File: src/rtl/proc_pkg.sv
// Shared definitions for the 4-bit processor: opcodes,
// fetch FSM encoding and address width.
package proc_pkg;

  localparam int ADDR_W = 4;

  localparam logic [3:0] HALT_OP   = 4'd0;
  localparam logic [3:0] SOMA      = 4'd1;
  localparam logic [3:0] SUBTRACAO = 4'd2;
  localparam logic [3:0] MULT      = 4'd3;
  localparam logic [3:0] DIV       = 4'd4;
  localparam logic [3:0] AND       = 4'd5;
  localparam logic [3:0] OR        = 4'd6;
  localparam logic [3:0] XOR       = 4'd7;

  typedef enum logic [2:0] {
    S_IDLE,
    S_FETCH,
    S_LATCH,
    S_ISSUE,
    S_HALTED
  } fetch_state_t;

endpackage

File: src/rtl/fetch_unit.sv
// Instruction fetch stage: PC, ROM latency absorption and
// valid/ready issue of opcodes to the execute stage.
module fetch_unit #(
  parameter int         PROG_LEN = 16,
  parameter logic [3:0] HALT_OP  = 4'b0000
) (
  input  logic       clk,
  input  logic       rst_n,
  input  logic       start,
  output logic [3:0] addr_p,
  input  logic [3:0] out_prom,
  output logic [3:0] instr,
  output logic       instr_valid,
  input  logic       exec_ready,
  output logic       busy,
  output logic       halted
);
  import proc_pkg::*;

  localparam logic [ADDR_W-1:0] LAST =
    ADDR_W'(PROG_LEN - 1);

  fetch_state_t state, state_d;
  logic [ADDR_W-1:0] addr_d;
  logic [3:0] instr_d;
  logic valid_d;

  always_ff @(posedge clk or negedge rst_n) begin
    if (!rst_n) begin
      state       <= S_IDLE;
      addr_p      <= '0;
      instr       <= '0;
      instr_valid <= 1'b0;
    end else begin
      state       <= state_d;
      addr_p      <= addr_d;
      instr       <= instr_d;
      instr_valid <= valid_d;
    end
  end

  always_comb begin
    state_d = state;
    addr_d  = addr_p;
    instr_d = instr;
    valid_d = instr_valid;
    case (state)
      S_IDLE, S_HALTED: begin
        if (start) begin
          addr_d  = '0;
          state_d = S_FETCH;
        end
      end
      S_FETCH: state_d = S_LATCH;
      S_LATCH: begin
        // ROM output now reflects addr_p registered last edge
        if (out_prom == HALT_OP) begin
          state_d = S_HALTED;
        end else begin
          instr_d = out_prom;
          valid_d = 1'b1;
          state_d = S_ISSUE;
        end
      end
      S_ISSUE: begin
        if (exec_ready) begin
          valid_d = 1'b0;
          if (addr_p == LAST) begin
            state_d = S_HALTED;
          end else begin
            addr_d  = addr_p + 4'd1;
            state_d = S_FETCH;
          end
        end
      end
      default: state_d = S_IDLE;
    endcase
  end

  assign busy   = (state == S_FETCH) ||
                  (state == S_LATCH) ||
                  (state == S_ISSUE);
  assign halted = (state == S_HALTED);

endmodule

File: config.mk
export PLATFORM = asap7
export DESIGN_NAME = fetch_unit
export DESIGN_NICKNAME = d
export VERILOG_FILES = /design/src/rtl/proc_pkg.sv /design/src/rtl/fetch_unit.sv
export SDC_FILE = /design/constraint.sdc
export NUM_CORES = 1
export LEC_CHECK = 0
export ABC_AREA = 1
export BUFFER_PORTS_ARGS = -buffer_cell BUFx2_ASAP7_75t_R
export CELL_PAD_IN_SITES_DETAIL_PLACEMENT = 1
export CELL_PAD_IN_SITES_GLOBAL_PLACEMENT = 1
export CORE_MARGIN = 1
export CORE_UTILIZATION = 38
export CORNER = BC
export DETAILED_ROUTE_END_ITERATION = 16
export PLACE_DENSITY_LB_ADDON = 0.1
export SYNTH_ARGS = -nofsm -noshare
export SYNTH_HDL_FRONTEND = slang
export SYNTH_SLANG_ARGS = --single-unit
File: constraint.sdc
# times in ps, capacitances in fF
create_clock -name clk -period 160 [get_ports clk]
set_clock_uncertainty 20 [all_clocks]
set_input_delay 16 -clock clk [delete_from_list [all_inputs] [get_ports clk]]
set_output_delay 16 -clock clk [all_outputs]
set_load 1 [all_outputs]
Yosys cells after proc, flatten, opt, wreduce, memory -nomap -nowiden
Index checks and enable logic that the tools add are counted.
Widths: inputs -> output; s select.
{"block": "word_totals", "reg_bits": 12, "input_bits": 8, "output_inout_bits": 11, "word_cells": 38}
{"block": "op_classes", "n_addsub": 1, "n_eq_ne": 9, "n_mux": 12, "bitwise_logic": 1, "reduce_logical": 11}
{"op": "$mux 3", "n": 4}
{"op": "$mux 4", "n": 3}
{"op": "$pmux 3 s4", "n": 1}
{"op": "$ne 2x2->1 const B", "n": 4}
{"op": "$pmux 4 s2", "n": 1}
{"op": "$eq 3x2->1 const B", "n": 2}
{"op": "$add 4x1->4 const B", "n": 1}
{"op": "$eq 4x4->1 const B", "n": 1}
{"op": "$logic_not 4->1", "n": 1}
{"op": "$reduce_and 2->1", "n": 2}
{"op": "$reduce_and 4->1", "n": 1}
{"op": "$reduce_bool 2->1", "n": 2}
{"op": "$eq 3x1->1 const B", "n": 1}
{"op": "$eq 3x3->1 const B", "n": 1}
{"op": "$logic_not 3->1", "n": 1}
{"op": "$reduce_and 3->1", "n": 1}
{"op": "$logic_or 1x1->1", "n": 2}
{"op": "$mux 1", "n": 2}
{"op": "$pmux 1 s2", "n": 1}
{"op": "$reduce_or 2->1", "n": 1}
{"op": "$not 1->1", "n": 1}

Depth between registers and ports, before layout
Gate-level depths: netlist (run 1).
{"block": "logic_depth", "word_depth": 4, "ltp_mapped": 7, "depth_no_buf": 6}

Least setup slack after synthesis (run 1)
No wires, ideal clock.
{"block": "synth_timing", "kind": "flip-flop to flip-flop", "startpoint": "reg state[1]", "endpoint": "reg addr_p[0]", "setup_time_ps": 15.3, "t_arrival_ps": 146.3, "required_ps": 124.7, "setup_slack_ps": -21.5, "stages_incl_launch_ff": 6, "n_path_buf": 0, "synth_period_minus_slack_ps": 181.5, "cell_sequence": "DFFASRHQNx1 -> NAND2x2 -> NOR2x1 -> AOI21x1 -> NAND2x1 -> OAI21x1"}
{"block": "synth_via", "elab_chain_cells": 4, "word_cells_on_any_way": 10, "classes_between": "eq/ne (5); mux (1); reduce/logical (4)"}
{"item": "start, declared", "line_no": "fetch_unit.sv:23", "source": "fetch_state_t state, state_d;"}
{"item": "start signal, assigned", "line_no": "fetch_unit.sv:35", "source": "state <= state_d;"}
{"item": "$eq 3x3->1 / $logic_not 3->1 (equally long branches)", "line_no": "fetch_unit.sv:47", "source": "case (state)"}
{"item": "$reduce_or 2->1", "line_no": "fetch_unit.sv:47"}
{"item": "$ne 2x2->1 (no line) / $reduce_bool 2->1 (equally long branches)"}
{"item": "$reduce_and 4->1 (no line)"}
{"item": "end signal, assigned", "line_no": "fetch_unit.sv:36", "source": "addr_p <= addr_d;"}
{"item": "end, declared", "line_no": "fetch_unit.sv:10", "source": "output logic [3:0] addr_p,"}
Several ways; a longest one is shown, not always the timed one.
A chain may end at the register's enable or synchronous reset.

Worst setup path after layout (run 1)
{"block": "layout_timing", "startpoint": "reg state[1]", "endpoint": "out busy"}
{"block": "layout_via", "elab_chain_cells": 3, "word_cells_on_any_way": 5, "classes_between": "eq/ne (3); reduce/logical (2)"}
{"item": "$eq 3x1->1 / $eq 3x2->1 (equally long branches)", "line_no": "fetch_unit.sv:80, fetch_unit.sv:81"}
{"item": "$logic_or 1x1->1", "line_no": "fetch_unit.sv:80", "source": "assign busy = (state == S_FETCH) ||"}
{"item": "$logic_or 1x1->1 *", "line_no": "fetch_unit.sv:81", "source": "(state == S_LATCH) ||"}
{"item": "end, declared", "line_no": "fetch_unit.sv:15", "source": "output logic busy,"}
Mark *: on every way between the ends. The rest lies on a longest branch, timed or not.

==> run summary, run 1 <==
worst-case clock buffer depth = 2
vias after detailed routing = 1077
destination of the worst register-to-register timing path = addr_p[2]
CP peak stage delay = 58 ps
register-to-register setup slack = -23 ps
cell type of the slowest stage on the worst timing path = DFFASRHQNx1
via count of the first global-routing pass = 1128
Hold Worst Slack = 3.31 ps
remaining design rule violation count = 0
data arrival time at the worst-slack endpoint = 149 ps
share of synthesized cell area in and, or, nand and nor gates = 31.1%
result of the run = complete, but fails checks
commonest cells in the synthesized netlist = NAND2x1, INVx1, DFFASRHQNx1
count of different cell masters after synthesis = 21
RSZ-0062 raised after global routing = true
final setup violation count = 13
Syn-to-layout area delta = 63.9%
dominant cell type by area after synthesis = DFFASRHQNx1
standard-cell row count = 20
Slew Limit Headroom = 82.3%
Worst Slack Setup Final = -25.1 ps
post-layout net count = 175
maximum capacitance violations = 0
power density over cell area = 48700 nW/µm²
Clock Root Buffer = BUFx2
drt pass-1 iters = 1
M2 Usage GRT = 12.0%
wire length of the first global-routing pass = 491 µm
combinational family with the most area after synthesis = simple AND/OR/NAND/NOR gates
level count of the clock H-tree = 1
synthesized-area fraction occupied by xor and xnor cells = 1.38%
required time at the worst-slack endpoint = 124 ps
most frequent cell after synthesis = NAND2x1
fraction of the cycle the final worst path needs = 116%
count of pins on the block boundary = 19
Worst Tran Pin Value = 56.5 ps
top cell family by delay on the critical path = flip-flops
startpoint kind of the worst setup timing path = flop
Compound-Gate Fraction of Synth Area = 19.5%
pin count of the biggest net entering global routing = 13
sequence of cells on the critical path = NAND2x2 > BUFx3 > AND2x4 > BUFx6f
largest cells by area after synthesis = DFFASRHQNx1, NAND2x1, OAI21x1, NOR2x1, INVx1
CTS tree = built
Tightest Hold Check Type = in2async
combined buffer and inverter count along the critical path = 2
Max Clk Rate = 5400 MHz
count of buffers from port buffering = 18
flip-flop and latch count after synthesis = 12
post-synthesis cell area = 11.7 µm²
area of the die = 56.9 µm²
share of synthesized cell area in full adder, half adder and majority cells = 0%
final weighted congestion in routability-driven placement = 0.479
Routed WL = 318 µm
clock sink total = 12
Synth top area share = 39.0%
minimum period implied by the final worst setup slack = 185 ps
number of vias per cell after detailed routing = 5.25
sequential-to-total area share from yosys stat = 39.0%
share of final-layout standard cells stronger than drive strength 1 = 53.9%
cell leakage power = 11.6 nW
M3 track utilization from global routing = 16.1%
clock-pin transition on the worst setup and hold timing paths = 16 ps
async set-reset flop share out of synthesis = 100%
antenna fix cells = 0
Max FO, Critical Path = 4
Critical Path End Type = output port
class of the most critical setup path = reg2out
pre-CTS worst setup slack = -17.5 ps
worst skew pair latency = 30 ps
Detail Placement HPWL = 202 µm
Die Width = 7.54 µm
M4 usage = 2.23%
Congestion Overflow GR = 0
overall routing resource usage = 7.01%
violations in the final reports = setup timing
average detailed-routed wire length per instance = 1.55 µm
gate count of the mapped netlist = 89
Vert. Die Dim = 7.54 µm
DRC violation total after the first TritonRoute iteration = 0
most used routing layer = M3
max-slew violations = 0
Final Hold Violating Endpoints = 0
Max IR drop VDD = 19.6 mV
depth of the most critical reg-to-reg path = 7
Filler Cells Inserted = 261
starting utilization of the core area = 39.2%
main flop type after synthesis = DFFASRHQNx1
mean cell area of the mapped netlist = 0.131 µm²
number of nets with antenna violations after detailed routing = 0
number of warnings printed during yosys synthesis = 1
number of buffers created by CTS = 3
core outline area = 29.7 µm²
launch point of the worst reg-to-reg path = state[1]
power breakdown:
group / leakage (nW) / switching, mW / internal [mW] / total [mW]
Sequential: 1.37 / 0.0412 / 0.173 / 0.214
Clock: 0.130 / 0.0376 / 0.0254 / 0.0630
Combinational: 10.1 / 0.320 / 0.334 / 0.653
Total: 11.6 / 0.398 / 0.532 / 0.931
kinds of logic after synthesis:
family,Yosys count
xor+xnor,1
buf+inv,19
simple gates,36
flops,12
compound gates,20
other cells,1
what timing repair did:
| action | 4_1_cts | 5_1_grt |
|---|---|---|
| pin swaps | 2 | 5 |
| resized for setup | 7 | 7 |
| hold buffers | 14 | 0 |
| hold endpoints to repair | 19 | 0 |
| setup buffers | 6 | 3 |
| endpoints found under the setup margin | 16 | 16 |
| cloned | 1 | 0 |
layout by cell type (no fill, tap or decap):
cell type,n
AND2x2,2
AND2x4,1
AND3x4,1
AO21x1,1
AO221x1,1
AOI21x1,4
BUFx2,33
BUFx3,28
BUFx6f,4
DFFASRHQNx1,12
INVx1,10
INVx2,6
INVx3,1
INVx4,1
NAND2x1,15
NAND2x2,4
NAND3x1,1
NOR2x1,9
NOR2x2,2
NOR3x2,1
OA21x2,4
OAI21x1,10
OR4x1,1
TIEHIx1,12
XOR2x2,1
routing by layer:
metal  wire length (µm)  up-vias
M1                    -      414
M2                  108      602
M3                  181       44
M4                   17       17
M5                   11        0
M6                    0        0
M7                    0        -
metrics by stage:
| stage | utilization [%] | cell area, µm² | total power, mW | instances | setup TNS [ps] |
|---|---|---|---|---|---|
| detailed placement | 55.5 | 16.5 | 0.772 | 179 | -158 |
| floorplan | - | 12.2 | 0.554 | 100 | -192 |
| finish | 64.3 | 19.1 | 0.931 | 205 | -234 |
| global placement | 55.5 | 16.5 | 0.764 | 179 | -136 |
| global route | 64.3 | 19.1 | 0.961 | 205 | -279 |
| CTS | 62.3 | 18.5 | 0.893 | 203 | -245 |
area by class of cell:
type                       instances  area (µm²)  area share, %
clock buffer                       3       0.219           1.14
inverter                          18       0.948           4.96
multi-input combinational         58        6.49           33.9
sequential                        12        4.55           23.8
tap                               40        1.17           6.10
tie                               12       0.525           2.75
timing repair buffer              62        5.22           27.3
worst reg2reg max path, stage delays in order, from the launching register on:
cell and delay (ps):
DFFASRHQNx1 58, NAND2x2 18, BUFx6f 16, INVx4 6, NAND2x2 7, OAI21x1 24, OAI21x1 20, OAI21x1 10
worst max path at each step:
stage	startpoint	to	slack, ps	depth (start not counted)
2_1_floorplan	state[1]	state[0]	-20	6
5_1_grt	state[1]	busy	-29	4
6_report	state[1]	busy	-25	4
3_3_place_gp	state[1]	state[0]	-15	5
3_5_place_dp	state[1]	state[0]	-17	6
4_1_cts	state[1]	busy	-25	4
flip-flops by register name (all words and copies together) (netlist names):
register	count
instr_valid	1
state	3
addr_p	4
instr	4
No activity file was read; power rests on OpenSTA's default activity.
==> run 2: changes to the inputs <==
--- a/config.mk
+++ b/config.mk
@@ -9,7 +9,7 @@
 export BUFFER_PORTS_ARGS = -buffer_cell BUFx2_ASAP7_75t_R
 export CELL_PAD_IN_SITES_DETAIL_PLACEMENT = 1
 export CELL_PAD_IN_SITES_GLOBAL_PLACEMENT = 1
-export CORE_MARGIN = 1
+export CORE_MARGIN = 1.5
 export CORE_UTILIZATION = 38
 export CORNER = BC
 export DETAILED_ROUTE_END_ITERATION = 16
==> constraint.sdc (replaced) <==
# times in ps, capacitances in fF
create_clock -name clk -period 160 [get_ports clk]
set_clock_uncertainty 20 [all_clocks]
set_input_delay 40 -clock clk [delete_from_list [all_inputs] [get_ports clk]]
set_output_delay 40 -clock clk [all_outputs]
set_load 1 [all_outputs]
==> run summary, run 2 (synthesized netlist as in run 1, its figures left out) <==
sequence of cells on the critical path = NAND2x2 > AND2x2 > BUFx3
accumulated negative setup slack = -285 ps (-51.2 ps)
Syn-to-layout area delta = 65.9%
final non-filler cell total = 204 (-0.49%)
class of the most critical setup path = reg2out
core outline area = 29.7 µm² (unchanged)
Routed WL = 299 µm (-6.0%)
CP peak stage delay = 50 ps (-8 ps)
Worst Tran Pin Value = 53.8 ps (-2.73 ps)
power density over cell area = 52500 nW/µm² (+7.8%)
sequential standard cell area = 4.55 µm² (unchanged)
clock sink total = 12 (unchanged)
required time at the worst-slack endpoint = 100 ps (-24 ps)
pin count of the biggest net entering global routing = 13 (unchanged)
overall routing resource usage = 5.22% (-1.8 points)
registers with the highest flip-flop counts = addr_p x4, instr x4, state x3
Clock Root Buffer = BUFx2
Congestion Overflow GR = 0 (unchanged)
Max Clk Rate = 5410 MHz (+0.14%)
DRC violation total after the first TritonRoute iteration = 17 (+17)
remaining design rule violation count = 0 (unchanged)
Max IR drop VDD = 23.2 mV (+18%)
max-slew violations = 0 (unchanged)
Die Width = 8.54 µm (+13%)
count of buffers from port buffering = 18 (unchanged)
starting utilization of the core area = 39.2% (unchanged)
Critical Path End Type = output port
leading cell type in the layout, fill and taps excluded = BUFx3
cell type of the slowest stage on the worst timing path = DFFASRHQNx1
average detailed-routed wire length per instance = 1.47 µm (-5.5%)
number of buffers created by CTS = 3 (unchanged)
Vert. Die Dim = 8.54 µm (+13%)
Worst Slack Setup Final = -24.8 ps (+0.250 ps)
CTS tree = built
post-layout net count = 173 (-1.1%)
final weighted congestion in routability-driven placement = 0.492 (+2.8%)
result of the run = complete, but fails checks
worst skew pair latency = 32 ps (+2 ps)
Slew Limit Headroom = 83.2% (+0.85 points)
antenna fix cells = 0 (unchanged)
cell leakage power = 12.3 nW (+6.0%)
number of cells in the design after placement = 178 (-0.56%)
Tightest Hold Check Type = in2async
data arrival time at the worst-slack endpoint = 125 ps (-24 ps)
total power draw = 1.02 mW (+9.1%)
combined buffer and inverter count along the critical path = 1 (-1)
fraction of the cycle the final worst path needs = 116% (-0.16 points)
Final Hold Violating Endpoints = 0 (unchanged)
worst-case clock buffer depth = 2 (unchanged)
vias after detailed routing = 996 (-7.5%)
post-layout utilization of the core = 65.0% (+0.78 points)
final cell area excluding filler cells = 19.3 µm² (+1.2%)
drt pass-1 iters = 2 (+1)
count of pins on the block boundary = 19 (unchanged)
share of final-layout standard cells stronger than drive strength 1 = 55.5% (+1.5 points)
standard-cell row count = 20 (unchanged)
top cell family by delay on the critical path = flip-flops
Hold Worst Slack = 0.315 ps (-2.99 ps)
Max FO, Critical Path = 3 (-1)
violations in the final reports = setup timing
final setup violation count = 18 (+5)
maximum capacitance violations = 0 (unchanged)
pre-CTS worst setup slack = -15.9 ps (+1.53 ps)
minimum period implied by the final worst setup slack = 185 ps (-0.250 ps)
number of vias per cell after detailed routing = 4.88 (-7.1%)
Placement Cell Area = 16.4 µm² (-0.88%)
number of nets with antenna violations after detailed routing = 0 (unchanged)
level count of the clock H-tree = 1 (unchanged)
startpoint kind of the worst setup timing path = flop
commonest non-fill, non-tap cells in the layout = BUFx3, NAND2x1, DFFASRHQNx1, TIEHIx1, BUFx2
RSZ-0062 raised after global routing = true
via count of the first global-routing pass = 1002 (-11%)
Detail Placement HPWL = 213 µm (+5.6%)
area of the die = 72.9 µm² (+28%)
area used by multi-input combinational logic = 6.40 µm² (-1.3%)
Filler Cells Inserted = 245 (-6.1%)
clock-pin transition on the worst setup and hold timing paths = 19 ps (+2 ps)
wire length of the first global-routing pass = 459 µm (-6.5%)
[run 2: timing repair]
action / in CTS / in global routing
endpoints found under the hold margin: 12 / 0
hold buffers: 1 / 0
setup endpoints to repair: 20 / 22
gates resized for setup: 24 / 4
pin swaps: 15 / 8
setup buffers: 15 / 7
[run 2: layout make-up]
class / count / area share [%]
Tap cell: 40 / 6.03
Tie cell: 12 / 2.71
Multi-Input combinational cell: 57 / 33.1
Inverter: 18 / 5.12
Sequential cell: 12 / 23.5
Timing Repair Buffer: 61 / 27.5
Clock buffer: 4 / 2.03
[run 2: metal layers]
layer  routed length, µm  part of all wire [%]  vias up  track usage, %
M1                     -                     -      410               -
M3                   162                    54       37            10.8
M7                     0                     0        -               0
M5                    12                   4.0        0            2.19
M4                    12                   4.0       14            1.63
M2                   112                    37      535            10.8
M6                     0                     0        0               0
[run 2: path summary, 6_finish.rpt]
path / from / to / slack (ps) / cells after the start
max: state[0] / busy / -25 / 3
min: rst_n / addr_p[2] / 0.3 / 2
max reg2reg: state[1] / state[0] / -23 / 6
min reg2reg: instr_valid / instr_valid / 28 / 2
max in group asynchronous: rst_n / instr[2] / 109 / 2
min in group clk: out_prom[1] / instr[1] / 2 / 2
[run 2: power breakdown]
| part | internal, mW | total [mW] | switching [mW] |
|---|---|---|---|
| sequential | 0.173 | 0.205 | 0.0318 |
| combinational | 0.378 | 0.716 | 0.338 |
| clock | 0.0532 | 0.0943 | 0.0411 |
==> run 3: changes to the inputs <==
--- a/config.mk
+++ b/config.mk
@@ -13,7 +13,7 @@
 export CORE_UTILIZATION = 38
 export CORNER = BC
 export DETAILED_ROUTE_END_ITERATION = 16
-export PLACE_DENSITY_LB_ADDON = 0.1
+export PLACE_DENSITY_LB_ADDON = 0.12
 export SYNTH_ARGS = -nofsm -noshare
 export SYNTH_HDL_FRONTEND = slang
 export SYNTH_SLANG_ARGS = --single-unit
==> constraint.sdc (replaced) <==
# times in ps, capacitances in fF
create_clock -name clk -period 170 [get_ports clk]
set_clock_uncertainty 20 [all_clocks]
set_input_delay 42.5 -clock clk [delete_from_list [all_inputs] [get_ports clk]]
set_output_delay 42.5 -clock clk [all_outputs]
set_load 1 [all_outputs]
==> run summary, run 3 (synthesized netlist as in run 1, its figures left out) <==
antenna fix cells = 0 (unchanged)
clock sink total = 12 (unchanged)
fraction of the cycle the final worst path needs = 112%
destination of the worst register-to-register timing path = addr_p[0]
max-slew violations = 0 (unchanged)
Congestion Overflow GR = 0 (unchanged)
leading cell type in the layout, fill and taps excluded = BUFx3
Final Hold Violating Endpoints = 0 (unchanged)
wire length of the first global-routing pass = 511 µm (+11%)
drt pass-1 iters = 2 (unchanged)
standard-cell row count = 20 (unchanged)
class of the most critical setup path = reg2out
power density over cell area = 50100 nW/µm² (-4.5%)
DRC violation total after the first TritonRoute iteration = 32 (+15)
Filler Cells Inserted = 256 (+4.5%)
worst-case clock buffer depth = 2 (unchanged)
via count of the first global-routing pass = 1088 (+8.6%)
CTS tree = built
area of the die = 72.9 µm² (unchanged)
accumulated negative setup slack = -181 ps (+104 ps)
number of buffers created by CTS = 3 (unchanged)
area used by multi-input combinational logic = 6.23 µm² (-2.7%)
Max Clk Rate = 5250 MHz
Vert. Die Dim = 8.54 µm (unchanged)
number of vias per cell after detailed routing = 4.89 (+0.19%)
level count of the clock H-tree = 1 (unchanged)
share of final-layout standard cells stronger than drive strength 1 = 53.4% (-2.1 points)
Seq pwr share = 20.4% (+0.2 points)
number of cells in the design after placement = 174 (-2.2%)
required time at the worst-slack endpoint = 108 ps (+7 ps)
post-layout utilization of the core = 64.3% (-0.74 points)
cell leakage power = 11.9 nW (-2.8%)
Routed WL = 319 µm (+6.7%)
Clock Root Buffer = BUFx2
Max IR drop VDD = 17.7 mV (-24%)
count of pins on the block boundary = 19 (unchanged)
commonest non-fill, non-tap cells in the layout = BUFx3, NAND2x1, BUFx2
Worst Slack Setup Final = -20.3 ps (+4.51 ps)
violations in the final reports = setup timing
launch point of the worst reg-to-reg path = state[1]
result of the run = complete, but fails checks
post-layout net count = 172 (-0.58%)
starting utilization of the core area = 39.2% (unchanged)
maximum capacitance violations = 0 (unchanged)
Clk pwr share = 9.5% (+0.2 points)
count of buffers from port buffering = 18 (unchanged)
overall routing resource usage = 5.95% (+0.73 points)
total power draw = 959 µW (-5.6%)
sequential standard cell area = 4.55 µm² (unchanged)
Critical Path End Type = output port
share of power burned in combinational logic = 70.2% (-0.4 points)
Detail Placement HPWL = 213 µm (about the same)
worst skew pair latency = 32 ps (about the same)
registers with the highest flip-flop counts = addr_p x4, instr x4, state x3
average detailed-routed wire length per instance = 1.57 µm (+7.2%)
cell-internal power = 570 µW (-5.6%)
minimum period implied by the final worst setup slack = 190 ps
vias after detailed routing = 993 (-0.30%)
clock-pin transition on the worst setup and hold timing paths = 19 ps (about the same)
data arrival time at the worst-slack endpoint = 128 ps (+3 ps)
pin count of the biggest net entering global routing = 13 (unchanged)
remaining design rule violation count = 0 (unchanged)
startpoint kind of the worst setup timing path = flop
Max FO, Critical Path = 3 (unchanged)
net switching component of the power = 389 µW (-5.5%)
depth of the most critical reg-to-reg path = 8 (+2)
final weighted congestion in routability-driven placement = 0.485 (-1.5%)
core outline area = 29.7 µm² (unchanged)
Worst Tran Pin Value = 46.1 ps (-7.67 ps)
Die Width = 8.54 µm (unchanged)
RSZ-0062 raised after global routing = true
register-to-register setup slack = -18 ps (+5 ps)
final setup violation count = 16 (-2)
Slew Limit Headroom = 85.6% (+2.4 points)
Syn-to-layout area delta = 64.0%
number of nets with antenna violations after detailed routing = 0 (unchanged)
switching share of power = 40.5% (about the same)
final non-filler cell total = 203 (-0.49%)
Tightest Hold Check Type = in2async
## run 3: power by group through the flow
stage	clock network, mW	logic (mW)	registers [mW]
2_1_floorplan	0	0.306	0.215
3_3_place_gp	0	0.471	0.208
6_report	0.0907	0.673	0.195
4_1_cts	0.0903	0.634	0.196
5_1_grt	0.0949	0.700	0.198
3_5_place_dp	0	0.476	0.211
## run 3: layer usage
layer | GRT usage (%) | routed length, µm
M2 | 10.7 | 111
M3 | 13.5 | 179
M4 | 1.98 | 15
M5 | 2.61 | 12
M6 | 0 | 0
M7 | 0 | 0
## run 3: how the worst max path moves through the flow
stage	end	startpoint	depth (start not counted)
floorplan	state[0]	state[1]	6
global placement	state[0]	state[1]	6
detailed placement	state[0]	state[1]	6
CTS	busy	state[0]	3
global route	busy	state[0]	3
finish	busy	state[1]	3
## run 3: what timing repair did
item,CTS,global route
hold endpoints to repair,12,0
gates resized for setup,18,4
setup buffers,20,4
pin swaps,8,0
endpoints found under the setup margin,17,19
hold buffers,1,0
## run 3: stage by stage
step	hold slack, ps	instance area (µm²)	worst slack [ps]
2_1_floorplan	5.60	12.2	-9.56
3_3_place_gp	27.0	16.0	-5.13
3_5_place_dp	26.8	16.0	-10.8
4_1_cts	3.10	18.7	-19.6
5_1_grt	2.89	19.1	-24.5
6_report	1.53	19.1	-20.3
## run 3: final cells by class
class / instances / share of cell area (%)
multi-input combinational: 57 / 32.5
inverter: 18 / 5.11
timing repair buffer: 60 / 27.7
tap: 40 / 6.10
sequential: 12 / 23.8
clock buffer: 4 / 2.06
tie: 12 / 2.74
## run 3: worst max-delay path, cell delays in order, from the launching register on
cell         delay (ps)
DFFASRHQNx1          51
NAND2x2              17
AND2x2               16
BUFx3                12
